$ cat src/rtl/fifo_rd_ptr_empty_if.sv
// Read-side port bundle of the async FIFO: consumer request, synchronized write pointer,
// read address/pointer and status. RD_UNDERFLOW_FLAG_EN adds the sticky rd_underflow flag.
interface fifo_rd_ptr_empty_if #(
    parameter int ADDR_WIDTH = 3
);
    logic                  rd_en;
    logic [ADDR_WIDTH:0]   rq2_wptr;
    logic [ADDR_WIDTH-1:0] raddr;
    logic [ADDR_WIDTH:0]   rptr;
    logic                  empty;
    logic                  almost_empty;
    logic [ADDR_WIDTH:0]   rd_level;
`ifdef RD_UNDERFLOW_FLAG_EN
    logic                  rd_underflow;
`endif

`ifdef RD_UNDERFLOW_FLAG_EN
    modport master (
        output rd_en, rq2_wptr,
        input  raddr, rptr, empty, almost_empty, rd_level, rd_underflow
    );
    modport slave (
        input  rd_en, rq2_wptr,
        output raddr, rptr, empty, almost_empty, rd_level, rd_underflow
    );
`else
    modport master (
        output rd_en, rq2_wptr,
        input  raddr, rptr, empty, almost_empty, rd_level
    );
    modport slave (
        input  rd_en, rq2_wptr,
        output raddr, rptr, empty, almost_empty, rd_level
    );
`endif
endinterface

$ cat src/rtl/fifo_rd_ptr_empty.sv
// Read-domain pointer and status block of the async FIFO (binary/Gray read pointer, empty,
// almost-empty, fill level). Optional macro RD_UNDERFLOW_FLAG_EN adds a sticky underflow flag.
module fifo_rd_ptr_empty #(
    parameter int ADDR_WIDTH      = 3,
    parameter int ALMOST_EMPTY_TH = 1
) (
    input  logic               clk,
    input  logic               rst_n,
    fifo_rd_ptr_empty_if.slave bus
);
    localparam int PW = ADDR_WIDTH + 1;
    localparam logic [PW-1:0] AE_TH  = PW'(ALMOST_EMPTY_TH);
    localparam logic [PW-1:0] PTR_ZERO = '0;

    function automatic logic [PW-1:0] bin2gray(input logic [PW-1:0] b);
        return (b >> 1) ^ b;
    endfunction

    // MSB-down XOR prefix turns the synchronized Gray pointer back into binary
    function automatic logic [PW-1:0] gray2bin(input logic [PW-1:0] g);
        logic [PW-1:0] b;
        b[PW-1] = g[PW-1];
        for (int i = PW - 2; i >= 0; i--) begin
            b[i] = b[i+1] ^ g[i];
        end
        return b;
    endfunction

    logic [PW-1:0] r_rbin;
    logic [PW-1:0] r_rptr;
    logic          r_empty;
    logic          r_almost_empty;
    logic [PW-1:0] r_rd_level;

    logic          w_rd_inc;
    logic [PW-1:0] w_rbin_next;
    logic [PW-1:0] w_rgray_next;
    logic [PW-1:0] w_wbin;
    logic [PW-1:0] w_level_next;
    logic          w_empty_next;
    logic          w_almost_empty_next;

    // Next-state computation: qualified read, next pointers and status
    always_comb begin
        w_rd_inc            = 1'b0;
        w_rbin_next         = r_rbin;
        w_rgray_next        = r_rptr;
        w_wbin              = gray2bin(bus.rq2_wptr);
        w_level_next        = PTR_ZERO;
        w_empty_next        = 1'b1;
        w_almost_empty_next = 1'b1;

        if (bus.rd_en && !r_empty) begin
            w_rd_inc = 1'b1;
        end else begin
            w_rd_inc = 1'b0;
        end

        w_rbin_next  = r_rbin + {{ADDR_WIDTH{1'b0}}, w_rd_inc};
        w_rgray_next = bin2gray(w_rbin_next);
        // Full-width compare: the MSB tells a full wrap apart from empty
        w_empty_next = (w_rgray_next == bus.rq2_wptr);
        w_level_next = w_wbin - w_rbin_next;
        w_almost_empty_next = (w_level_next <= AE_TH);
    end

    // Pointer and status registers
    always_ff @(posedge clk or negedge rst_n) begin
        if (!rst_n) begin
            r_rbin         <= PTR_ZERO;
            r_rptr         <= PTR_ZERO;
            r_empty        <= 1'b1;
            r_almost_empty <= 1'b1;
            r_rd_level     <= PTR_ZERO;
        end else begin
            r_rbin         <= w_rbin_next;
            r_rptr         <= w_rgray_next;
            r_empty        <= w_empty_next;
            r_almost_empty <= w_almost_empty_next;
            r_rd_level     <= w_level_next;
        end
    end

`ifdef RD_UNDERFLOW_FLAG_EN
    logic r_rd_underflow;

    // Sticky flag for a read request seen while empty; only reset clears it
    always_ff @(posedge clk or negedge rst_n) begin
        if (!rst_n) begin
            r_rd_underflow <= 1'b0;
        end else if (bus.rd_en && r_empty) begin
            r_rd_underflow <= 1'b1;
        end else begin
            r_rd_underflow <= r_rd_underflow;
        end
    end

    assign bus.rd_underflow = r_rd_underflow;
`endif

    assign bus.raddr        = r_rbin[ADDR_WIDTH-1:0];
    assign bus.rptr         = r_rptr;
    assign bus.empty        = r_empty;
    assign bus.almost_empty = r_almost_empty;
    assign bus.rd_level     = r_rd_level;

endmodule

$ cat src/flat_wrapper.sv
// flat-port wrapper written by rule: the top's interface ports become plain ports
module fifo_rd_ptr_empty_flat 
#(
    parameter int ADDR_WIDTH      = 3,
    parameter int ALMOST_EMPTY_TH = 1
)
  (clk, rst_n, bus_rd_en, bus_rq2_wptr, bus_raddr, bus_rptr, bus_empty, bus_almost_empty, bus_rd_level);
  fifo_rd_ptr_empty_if #(.ADDR_WIDTH(ADDR_WIDTH)) bus_i ();
  input  logic clk;
  input  logic rst_n;
  input wire logic [$bits(bus_i.rd_en)-1:0] bus_rd_en;
  input wire logic [$bits(bus_i.rq2_wptr)-1:0] bus_rq2_wptr;
  output wire logic [$bits(bus_i.raddr)-1:0] bus_raddr;
  output wire logic [$bits(bus_i.rptr)-1:0] bus_rptr;
  output wire logic [$bits(bus_i.empty)-1:0] bus_empty;
  output wire logic [$bits(bus_i.almost_empty)-1:0] bus_almost_empty;
  output wire logic [$bits(bus_i.rd_level)-1:0] bus_rd_level;
  assign bus_i.rd_en = bus_rd_en;
  assign bus_i.rq2_wptr = bus_rq2_wptr;
  assign bus_raddr = bus_i.raddr;
  assign bus_rptr = bus_i.rptr;
  assign bus_empty = bus_i.empty;
  assign bus_almost_empty = bus_i.almost_empty;
  assign bus_rd_level = bus_i.rd_level;
  fifo_rd_ptr_empty #(.ADDR_WIDTH(ADDR_WIDTH), .ALMOST_EMPTY_TH(ALMOST_EMPTY_TH)) u_core (.clk(clk), .rst_n(rst_n), .bus(bus_i));
endmodule
$ cat config.mk
export PLATFORM = asap7
export DESIGN_NAME = fifo_rd_ptr_empty_flat
export DESIGN_NICKNAME = d
export VERILOG_FILES = /design/src/rtl/fifo_rd_ptr_empty_if.sv /design/src/rtl/fifo_rd_ptr_empty.sv /design/src/flat_wrapper.sv
export SDC_FILE = /design/constraint.sdc
export NUM_CORES = 1
export LEC_CHECK = 0
export BUFFER_PORTS_ARGS = -buffer_cell BUFx2_ASAP7_75t_R
export CAP_MARGIN = 20
export CORE_MARGIN = 1.5
export CORE_UTILIZATION = 57
export CORNER = TC
export DETAILED_ROUTE_END_ITERATION = 6
export PLACE_DENSITY = 0.92
export SETUP_SLACK_MARGIN = 40.0
export SLEW_MARGIN = 20
export SYNTH_ARGS = -nofsm -noshare
export SYNTH_HDL_FRONTEND = slang
export SYNTH_SLANG_ARGS = --single-unit
export TNS_END_PERCENT = 10
$ cat constraint.sdc
# times in ps, capacitances in fF
create_clock -name clk -period 680 [get_ports clk]
set_clock_uncertainty 15 [all_clocks]
set_input_delay 136 -clock clk [delete_from_list [all_inputs] [get_ports clk]]
set_output_delay 136 -clock clk [all_outputs]
set_load 1 [all_outputs]
## After elaboration in Yosys (flattened, before gate mapping)

Cells that the tools add are included.

- Logic and storage cells: 16
- Output and inout bits: 13
- Input bits: 7
- Register bits: 14

- Equality and inequality tests: 1
- Mux-type cells: 1
- $lt $le $gt $ge: 1
- Bitwise logic cells: 4
- Reductions and logical operators: 2
- Add/sub/neg operators: 2

Operators with widths:

| operator | count |
|---|---|
| $add A4 B1 Y4 | 1 |
| $eq A4 B4 Y1 | 1 |
| $le A4 B1 Y1 const B | 1 |
| $sub A4 B4 Y4 | 1 |
| $xor A3 B4 Y4 | 1 |
| $xor A1 B1 Y1 | 3 |
| $logic_and A1 B1 Y1 | 1 |
| $logic_not A1 Y1 | 1 |
| $mux W1 | 1 |

## Depth between registers and ports, before layout

Gate-level depths: netlist (run 1).

- Depth after elaboration: 6
- Mapped depth: 8
- Mapped depth without buffers: 8

## Worst setup path before layout (run 1)

Ideal clock, no wire load.

- Kind: input -> register
- From: input port bus_rq2_wptr[3]
- To: register u_core.r_almost_empty (netlist: u_core.bus.almost_empty)
- Library setup time: 24.6 ps
- Required time: 640.4 ps
- Setup slack: 266.5 ps
- Buffers on the path: 0
- Stages: 8
- Data arrival time: 373.9 ps
- Cells stage by stage: XNOR2x2 -> XNOR2x2 -> XNOR2x2 -> NAND2x1 -> FAx1 -> XOR2x2 -> XNOR2x2 -> NOR3x2

- Longest elaborated chain between the ends: 5

RTL lines:

| what | line | RTL |
|---|---|---|
| start, declared | flat_wrapper.sv:12 | `input wire logic [$bits(bus_i.rq2_wptr)-1:0] bus_rq2_wptr;` |
| $xor A1 B1 Y1 (*) | fifo_rd_ptr_empty.sv:24 | `b[i] = b[i+1] ^ g[i];` |
| $xor A1 B1 Y1 (2 in a row) | fifo_rd_ptr_empty.sv:24 |  |
| $sub A4 B4 Y4 (*) | fifo_rd_ptr_empty.sv:63 | `w_level_next = w_wbin - w_rbin_next;` |
| net u_core.w_level_next[2] | fifo_rd_ptr_empty.sv:39 | `logic [PW-1:0] w_level_next;` |
| $le A4 B1 Y1 (*) | fifo_rd_ptr_empty.sv:64 | `w_almost_empty_next = (w_level_next <= AE_TH);` |
| net u_core.w_almost_empty_next | fifo_rd_ptr_empty.sv:41 | `logic w_almost_empty_next;` |
| end signal, assigned | fifo_rd_ptr_empty.sv:79 | `r_almost_empty <= w_almost_empty_next;` |
| end, declared | fifo_rd_ptr_empty.sv:32 | `logic r_almost_empty;` |

Mark *: on every way through the listed nets, which the timed path passes. The rest lies on a longest branch.

## Worst setup path in the final report (run 1)

Ends and elaborated chain as after synthesis.

==> impl_metrics.yaml, run 1 <==
clock_network:
  clock_latency_ps: 41
  cts_inserted_buffers: 3
  root_buffer: "BUFx2"
  clkSinkCount: 13
  cts_tree: "done"
  cts_hold_buf: 0
  htree_num_levels: 1
  path_clk_slew_ps: 22
  cts_buffer_depth: 2
  cts_post_setup_buffers_inserted: 0
  cts_resized: 0
die:
  dieArea_um2: 54.33
  rows: 15
  die_x_um: 7.371
  fp.coreArea_um2: 17.50
  io_pins: 20
  fp.dieH_um: 7.371
  initial_core_util_pct: 62.25
power:
  ir_drop_mv: 3.313
  p_leak_nw: 8.067
  power.density_nw_per_um2: 11060
sta:
  min_period_ps: 397.8
  worstMarginPinSlew_ps: 58.47
  setup_viol_count_final: 0
  slew-limit-headroom_pct: 81.73
  finalMaxSlewViolations: 0
  worst_slack_ps: 282.2
  clock.fmax_ghz: 2.514
  hold_viol: 0
  tns_ps: 0
  fin_crit_sh_pct: 58.50
  rsz0062_at_grt: "no"
hold_path:
  hp-start: "u_core.r_rbin[3]"
  hold_class: "flip-flop to flip-flop"
  holdPathEnd: "u_core.bus.rptr[2]"
  holdPathStages: 1
critical_path:
  path_class: "input pin to flip-flop"
  crit_required_ps: 688
  timing.rr.start: "u_core.r_rbin[0]"
  reg2reg_slack_ps: 357
  crit_fanout: 5
  worst_r2r_path_depth: 8
  rr_endpoint: "u_core.bus.almost_empty"
  crit_path_end_kind: "flip-flop"
  worst_setup_path_start_kind: "input pin"
  worstPathArrival_ps: 405
job:
  max_cap_viol_count: 0
yosys:
  ys_ff_latch: 13
  postSynthAreaPerCell_um2: 0.1626
  syn_inst: 67
  ys_types: 21
  seq_area_frac_synth_pct: 45.25
  synth-warning-count: 1
  synth_area_um2: 10.89
global_routing:
  grt_max_degree: 14
  track_usage_pct: 4.552
  grt_pass1_wl_um: 296
  first_global_vias: 683
  grt_overflow: 0
layout:
  syn_to_final_growth_pct: 28.25
  multi_input_area_um2: 5.161
  drive_above_1_share_pct: 46.08
  fill_cells: 90
  seq_area_um2: 4.928
  final_util_pct: 79.83
  diodes: 0
  fin_nets: 111
route:
  first_pass_iters: 2
  vias: 653
  drcViolationCount: 0
  vias_per_cell: 4.947
  drt_iter0_drc: 20
  routedWlPerCell_um: 1.333
  postRouteAntennaNets: 0
  routed_wl_um: 176
place:
  port_buffers: 19
  hpwlAfterDp_um: 156.3
  post-place-ws_ps: 232.9
  place.gp.congestion: 0.4701
status:
  status: "complete, no violations"
state kept, by name, summed over array words and instances, names as in the netlist:
name / count
u_core.r_rbin: 4
u_core.bus.almost_empty: 1
u_core.bus.rd_level: 4
u_core.bus.empty: 1
u_core.bus.rptr: 3
per-layer routing:
layer	vias to the layer above	share of wire (%)	track usage [%]	routed length, um
M1	250	-	-	-
M2	346	31	7.665	54
M3	44	54	9.988	95
M4	13	8.0	1.434	14
M5	0	6.8	3.079	12
M6	0	0	0	0
M7	-	0	0	0
how the worst max path moves through the flow:
stage / cells past startpoint / end / slack (ps) / from
global placement: 9 / u_core.bus.almost_empty / 240 / bus_rq2_wptr[3]
floorplan: 8 / u_core.bus.almost_empty / 267 / bus_rq2_wptr[3]
finish: 9 / u_core.bus.almost_empty / 282 / bus_rq2_wptr[3]
detailed placement: 9 / u_core.bus.almost_empty / 233 / bus_rq2_wptr[3]
global route: 9 / u_core.bus.almost_empty / 277 / bus_rq2_wptr[3]
CTS: 9 / u_core.bus.almost_empty / 282 / bus_rq2_wptr[3]
area by class of cell:
| cell class | count | share of cell area, % |
|---|---|---|
| Tie cell | 13 | 4.071 |
| Timing Repair Buffer | 19 | 9.917 |
| Clock buffer | 4 | 2.088 |
| Inverter | 17 | 5.428 |
| Sequential cell | 13 | 35.28 |
| Tap cell | 30 | 6.263 |
| Multi-Input combinational cell | 36 | 36.95 |
cell usage in the layout (no fill, tap or decap):
cell type / Yosys / layout
FAx1: 1 / 1
NAND2x2: 1 / 1
INVx2: 1 / 1
XOR2x2: 3 / 3
XNOR2x2: 11 / 11
BUFx2: 0 / 23
AO22x1: 1 / 1
INVx1: 16 / 16
NOR3x2: 1 / 1
OR2x2: 2 / 2
AND3x1: 1 / 1
OAI21x1: 2 / 2
AO31x2: 1 / 1
XNOR2x1: 3 / 3
AO221x1: 1 / 1
OR3x2: 1 / 1
AND2x2: 3 / 3
NAND2x1: 1 / 1
AND4x1: 2 / 2
DFFASRHQNx1: 13 / 13
TIEHIx1: 1 / 13
AO21x1: 1 / 1
synth_stat cells, drive strengths merged:
master / instances / area (um2)
AND2: 3 / 0.2624
AND3: 1 / 0.08748
AND4: 2 / 0.2041
AO21: 1 / 0.08748
AO22: 1 / 0.1312
AO221: 1 / 0.1458
AO31: 1 / 0.2333
DFFASRHQN: 13 / 4.928
FA: 1 / 0.2041
INV: 17 / 0.7582
NAND2: 2 / 0.2333
NOR3: 1 / 0.2916
OAI21: 2 / 0.2333
OR2: 2 / 0.1750
OR3: 1 / 0.1021
TIEHI: 1 / 0.04374
XNOR2: 14 / 2.289
XOR2: 3 / 0.4811
metrics by stage:
| stage | power, mW | cells | cell area [um2] | hold WS (ps) |
|---|---|---|---|---|
| after global routing | 0.1603 | 132 | 13.97 | 66.03 |
| after detailed placement | 0.1434 | 128 | 13.68 | 64.86 |
| final | 0.1544 | 132 | 13.97 | 63.84 |
| after CTS | 0.1559 | 132 | 13.97 | 63.90 |
| after global placement | 0.1412 | 128 | 13.68 | 64.47 |
| after floorplan | 0.1238 | 79 | 11.42 | 63.37 |
kinds of logic after synthesis:
| family | after synthesis | synth area share [%] |
|---|---|---|
| compound gates | 6 | 7.631 |
| xor+xnor | 17 | 25.44 |
| fa+ha+maj | 1 | 1.874 |
| buf+inv | 17 | 6.961 |
| flops | 13 | 45.25 |
| other cells | 1 | 0.4016 |
| simple gates | 12 | 12.45 |
worst max-delay path, cell delays in order:
cell and delay (ps):
BUFx2 18, XNOR2x2 43, XNOR2x2 39, XNOR2x2 39
NAND2x1 15, FAx1 22, XOR2x2 39, XNOR2x2 41
NOR3x2 14
where the power goes:
part / total, mW / internal [mW] / switching (mW)
clock: 0.0128 / 0.00596 / 0.00685
combinational: 0.0959 / 0.0511 / 0.0448
sequential: 0.0458 / 0.0396 / 0.00614
No activity file was read; power rests on OpenSTA's default activity.
==> inputs of run 2 (changes only) <==
--- a/config.mk
+++ b/config.mk
@@ -8,10 +8,10 @@
 export BUFFER_PORTS_ARGS = -buffer_cell BUFx2_ASAP7_75t_R
 export CAP_MARGIN = 20
 export CORE_MARGIN = 1.5
-export CORE_UTILIZATION = 57
+export CORE_UTILIZATION = 52
 export CORNER = TC
 export DETAILED_ROUTE_END_ITERATION = 6
-export PLACE_DENSITY = 0.92
+export PLACE_DENSITY = 0.85
 export SETUP_SLACK_MARGIN = 40.0
 export SLEW_MARGIN = 20
 export SYNTH_ARGS = -nofsm -noshare
==> constraint.sdc (replaced) <==
# times in ps, capacitances in fF
create_clock -name clk -period 390 [get_ports clk]
set_clock_uncertainty 15 [all_clocks]
set_input_delay 78 -clock clk [delete_from_list [all_inputs] [get_ports clk]]
set_output_delay 78 -clock clk [all_outputs]
set_load 1 [all_outputs]
==> run 2 against run 1 <==
Net effect:
- wire length shrank 5.1%
- critical path depth is the same
- global-route usage shrank 0.55 points
- sequential cell count is the same
- clock-buffer cell count is the same
- utilization shrank 7.8 points
- clock power grew 74%
- highest routed layer unchanged
- sequential share of layout area shrank 0.36 points
- largest cell class unchanged
- via count shrank 1.4%
==> impl_metrics.yaml, run 2 (synthesis gave the netlist of run 1 again) <==
sta:
  worst_slack_ps: 56.23
  min_period_ps: 333.8
  worstMarginPinSlew_ps: 58.41
  slew-limit-headroom_pct: 81.75
  clock.fmax_ghz: 2.996
  finalMaxSlewViolations: 0
  fin_crit_sh_pct: 85.58
  rsz0062_at_grt: "no"
  tns_ps: 0
  hold_viol: 0
  setup_viol_count_final: 0
  hold_ws_ps: 19.71
route:
  drcViolationCount: 0
  first_pass_iters: 2
  postRouteAntennaNets: 0
  drt_iter0_drc: 42
  routedWlPerCell_um: 1.237
  routed_wl_um: 167
  vias: 644
  vias_per_cell: 4.770
place:
  dp.cells: 131
  post-place-ws_ps: 9.300
  place.gp.congestion: 0.4590
  port_buffers: 19
  hpwlAfterDp_um: 148.9
job:
  max_cap_viol_count: 0
layout:
  seq_area_um2: 4.928
  final_cell_mix: "BUFx2 (23), INVx1 (16), DFFASRHQNx1 (13), TIEHIx1 (13), XNOR2x2 (11)"
  multi_input_area_um2: 5.161
  syn_to_final_growth_pct: 29.59
  final_util_pct: 72.02
  fill_cells: 124
  diodes: 0
  fin_cells: 135
  final_common_cell: "BUFx2"
  drive_above_1_share_pct: 46.60
  fin_nets: 112
critical_path:
  crit_start: "bus_rq2_wptr[3]"
  critPathSlowestCell: "XNOR2x2"
  timing.rr.start: "u_core.r_rbin[0]"
  reg2reg_slack_ps: 65
  worstPathArrival_ps: 341
  critPathBufInv: 1
  path_class: "input pin to flip-flop"
  crit_path_end_kind: "flip-flop"
  worst_path_most_repeated_cell: "XNOR2x2"
  crit_required_ps: 398
  rr_endpoint: "u_core.bus.almost_empty"
  slowest_delay_ps: 43
  worst_setup_path_start_kind: "input pin"
  cp_top_family: "XOR/XNOR gates"
  crit_fanout: 5
  path_cells: "BUFx2 > XNOR2x2 > XNOR2x2 > XNOR2x2 > NAND2x1 > FAx1 > XOR2x2 > XNOR2x2 > NOR3x2"
  worst_r2r_path_depth: 8
clock_network:
  cts_tree: "done"
  path_clk_slew_ps: 23
  cts_hold_buf: 0
  cts_inserted_buffers: 3
  root_buffer: "BUFx2"
  cts_buffer_depth: 2
  htree_num_levels: 1
  clkSinkCount: 13
  cts_resized: 0
  clock_latency_ps: 41
  cts_post_setup_buffers_inserted: 0
status:
  status: "complete, no violations"
die:
  fp.coreArea_um2: 19.60
  fp.dieH_um: 7.576
  die_x_um: 7.576
  dieArea_um2: 57.40
  initial_core_util_pct: 55.58
  rows: 16
  io_pins: 20
global_routing:
  track_usage_pct: 4.006
  use_m3_pct: 8.000
  grt_max_degree: 14
  grt_overflow: 0
  first_global_vias: 625
  grt.busiest_layer: "M3"
  grt_pass1_wl_um: 284
  grtUsagem2_pct: 7.414
  grtUsagem4_pct: 1.139
power:
  ir_drop_mv: 5.760
  p_leak_nw: 8.170
  power.density_nw_per_um2: 19130
hold_path:
  hold_class: "input pin to asynchronous set/reset pin"
run 2: changes by cell type in the layout (fill, tap and decap cells not counted):
cell	before	now
BUFx3	0	1
run 2: where the power goes:
group	switching (mW)	internal, mW
registers	0.0108	0.0691
logic	0.0781	0.0896
clock network	0.0120	0.0104
total	0.101	0.169
run 2: worst max path at each step:
stage,cells past startpoint,endpoint,slack (ps)
after floorplan,8,u_core.bus.almost_empty,35
after global placement,9,u_core.bus.almost_empty,14
after detailed placement,9,u_core.bus.almost_empty,9
after CTS,9,u_core.bus.almost_empty,57
after global routing,9,u_core.bus.almost_empty,50
final,9,u_core.bus.almost_empty,56
run 2: layer usage:
layer | up-vias | routed length, um | share of wire (%)
M6 | 0 | 0 | 0
M3 | 32 | 84 | 50
M1 | 251 | - | -
M7 | - | 0 | 0
M4 | 14 | 12 | 7.2
M5 | 0 | 13 | 7.8
M2 | 347 | 56 | 34
run 2: per-stage QoR:
| stage | area [um2] | total power [mW] |
|---|---|---|
| finish | 14.11 | 0.2700 |
| global route | 14.11 | 0.2810 |
| CTS | 14.11 | 0.2722 |
| detailed placement | 13.82 | 0.2505 |
| global placement | 13.82 | 0.2468 |
| floorplan | 11.42 | 0.2158 |
run 2: cell type report:
cell class | instances | area share, %
Sequential cell | 13 | 34.92
Multi-Input combinational cell | 36 | 36.57
Tie cell | 13 | 4.029
Timing Repair Buffer | 20 | 10.43
Clock buffer | 4 | 2.066
Inverter | 17 | 5.372
Tap cell | 32 | 6.612
==> inputs of run 3 (changes only) <==
--- a/config.mk
+++ b/config.mk
@@ -11,6 +11,7 @@
 export CORE_UTILIZATION = 52
 export CORNER = TC
 export DETAILED_ROUTE_END_ITERATION = 6
+export GPL_TIMING_DRIVEN = 0
 export PLACE_DENSITY = 0.85
 export SETUP_SLACK_MARGIN = 40.0
 export SLEW_MARGIN = 20
==> constraint.sdc (replaced) <==
# times in ps, capacitances in fF
create_clock -name clk -period 341 [get_ports clk]
set_clock_uncertainty 15 [all_clocks]
set_input_delay 68.2 -clock clk [delete_from_list [all_inputs] [get_ports clk]]
set_output_delay 68.2 -clock clk [all_outputs]
set_load 1 [all_outputs]
==> run 3 against run 2 <==
Net effect:
- utilization grew 6.8 points
- global-route usage is 0.53 points higher
- final cell count rose by 6.7%
- critical path depth down 2
- via count grew 11%
- combinational power grew 32%
==> impl_metrics.yaml, run 3 (synthesis gave the netlist of run 1 again) <==
sta:
  min_period_ps: 306.1
  worstMarginPinSlew_ps: 60.52
  finalMaxSlewViolations: 0
  setup_viol_count_final: 0
  slew-limit-headroom_pct: 81.09
  clock.fmax_ghz: 3.267
  hold_viol: 0
  fin_crit_sh_pct: 89.76
  rsz0062_at_grt: "yes"
  worst_slack_ps: 34.92
  hold_ws_ps: 8.732
power:
  p_sw_mw: 0.1248
  p_int_mw: 0.2118
  swShare_pct: 37.08
  ir_drop_mv: 7.558
  seqPwrFrac_pct: 26.5
  comb_power_share_pct: 65.6
  clkPwrFrac_pct: 7.9
  power.density_nw_per_um2: 21780
  p_leak_nw: 10.03
place:
  port_buffers: 19
  placedInstanceArea_um2: 13.73
  hpwlAfterDp_um: 141.3
  place.gp.congestion: 0.4632
  dp.cells: 130
  post-place-ws_ps: -37.55
critical_path:
  crit_path_end_kind: "flip-flop"
  crit_start: "u_core.bus.empty"
  crit_required_ps: 349
  path_cells: "NAND2x2 > XNOR2x2 > BUFx6f > AO22x1 > AO221x1 > XNOR2x1 > NOR3x2"
  cp_top_family: "XOR/XNOR gates"
  cp.depth: 7
  timing.rr.start: "u_core.bus.empty"
  slowest_delay_ps: 73
  worst_r2r_path_depth: 7
  crit_fanout: 5
  worst_setup_path_start_kind: "flip-flop"
  reg2reg_slack_ps: 35
  path_class: "flip-flop to flip-flop"
  worstPathArrival_ps: 315
  critPathBufInv: 1
  critPathSlowestCell: "DFFASRHQNx1"
layout:
  fill_cells: 85
  diodes: 0
  final_cell_mix: "BUFx2 (21), INVx1 (16), DFFASRHQNx1 (13), TIEHIx1 (13), XNOR2x2 (11)"
  fin_area_um2: 15.45
  final_common_cell: "BUFx2"
  fin_nets: 121
  syn_to_final_growth_pct: 41.90
  drive_above_1_share_pct: 51.79
  fin_cells: 144
route:
  postRouteAntennaNets: 0
  routed_wl_um: 198
  vias_per_cell: 4.965
  drt_iter0_drc: 9
  routedWlPerCell_um: 1.375
  drcViolationCount: 0
  vias: 715
  first_pass_iters: 2
hold_path:
  hold_class: "input pin to asynchronous set/reset pin"
global_routing:
  grt_pass1_wl_um: 323
  grt_max_degree: 14
  first_global_vias: 674
  track_usage_pct: 4.538
  grt_overflow: 0
job:
  max_cap_viol_count: 0
die:
  dieArea_um2: 57.40
  io_pins: 20
  die_x_um: 7.576
  fp.dieH_um: 7.576
  fp.coreArea_um2: 19.60
  rows: 16
  initial_core_util_pct: 55.58
status:
  status: "complete, no violations"
clock_network:
  clock_latency_ps: 42
  root_buffer: "BUFx2"
  htree_num_levels: 1
  clkSinkCount: 13
  cts_hold_buf: 0
  path_clk_slew_ps: 25
  cts_inserted_buffers: 3
  cts_buffer_depth: 2
  cts_tree: "done"
==> run 3: cell types whose count changed in the layout (fill, tap and decap cells not counted), sizes merged <==
cell  change
BUF       +9
==> run 3: per-layer routing <==
metal	vias to the layer above	GRT usage, %	wire length, um
M7	-	0	0
M6	0	0	0
M5	0	2.533	11
M4	12	1.566	19
M3	48	9.027	98
M2	386	9.062	68
M1	269	-	-
==> run 3: metrics by stage <==
stage / utilization [%] / power, mW / TNS, ps
floorplan: - / 0.2468 / -4.388
global placement: 70.09 / 0.2817 / -48.33
detailed placement: 70.09 / 0.2852 / -55.17
CTS: 78.87 / 0.3353 / 0
global route: 78.87 / 0.3486 / 0
finish: 78.87 / 0.3366 / 0
==> run 3: path summary, 6_finish.rpt <==
path,to
worst max-delay path,u_core.bus.almost_empty
worst min-delay path,u_core.r_rbin[0]
worst max register to register,u_core.bus.almost_empty
worst min register to register,u_core.bus.rptr[2]
max in group asynchronous,u_core.bus.almost_empty
min in group clk,u_core.bus.empty
==> run 3: layout make-up <==
| class | count | area (um2) | share of cell area, % |
|---|---|---|---|
| clock buffers | 4 | 0.2916 | 1.887 |
| inverters | 17 | 0.7582 | 4.906 |
| multi-input cells | 36 | 5.278 | 34.15 |
| flip-flops and latches | 13 | 4.928 | 31.89 |
| well taps | 32 | 0.9331 | 6.038 |
| tie cells | 13 | 0.5686 | 3.679 |
| repair buffers | 29 | 2.697 | 17.45 |
==> run 3: timing repair <==
| action | CTS | global route |
|---|---|---|
| endpoints found under the hold margin | 0 | 0 |
| setup buffers | 10 | 0 |
| pin swaps | 10 | 0 |
| resized for setup | 11 | 0 |
| endpoints found under the setup margin | 2 | 1 |
==> run 3: power groups by stage <==
stage	Combinational, mW	Sequential [mW]	Clock [mW]
floorplan	0.155	0.0914	0
global placement	0.190	0.0920	0
detailed placement	0.193	0.0926	0
CTS	0.220	0.0888	0.0264
global route	0.230	0.0900	0.0282
finish	0.221	0.0892	0.0265
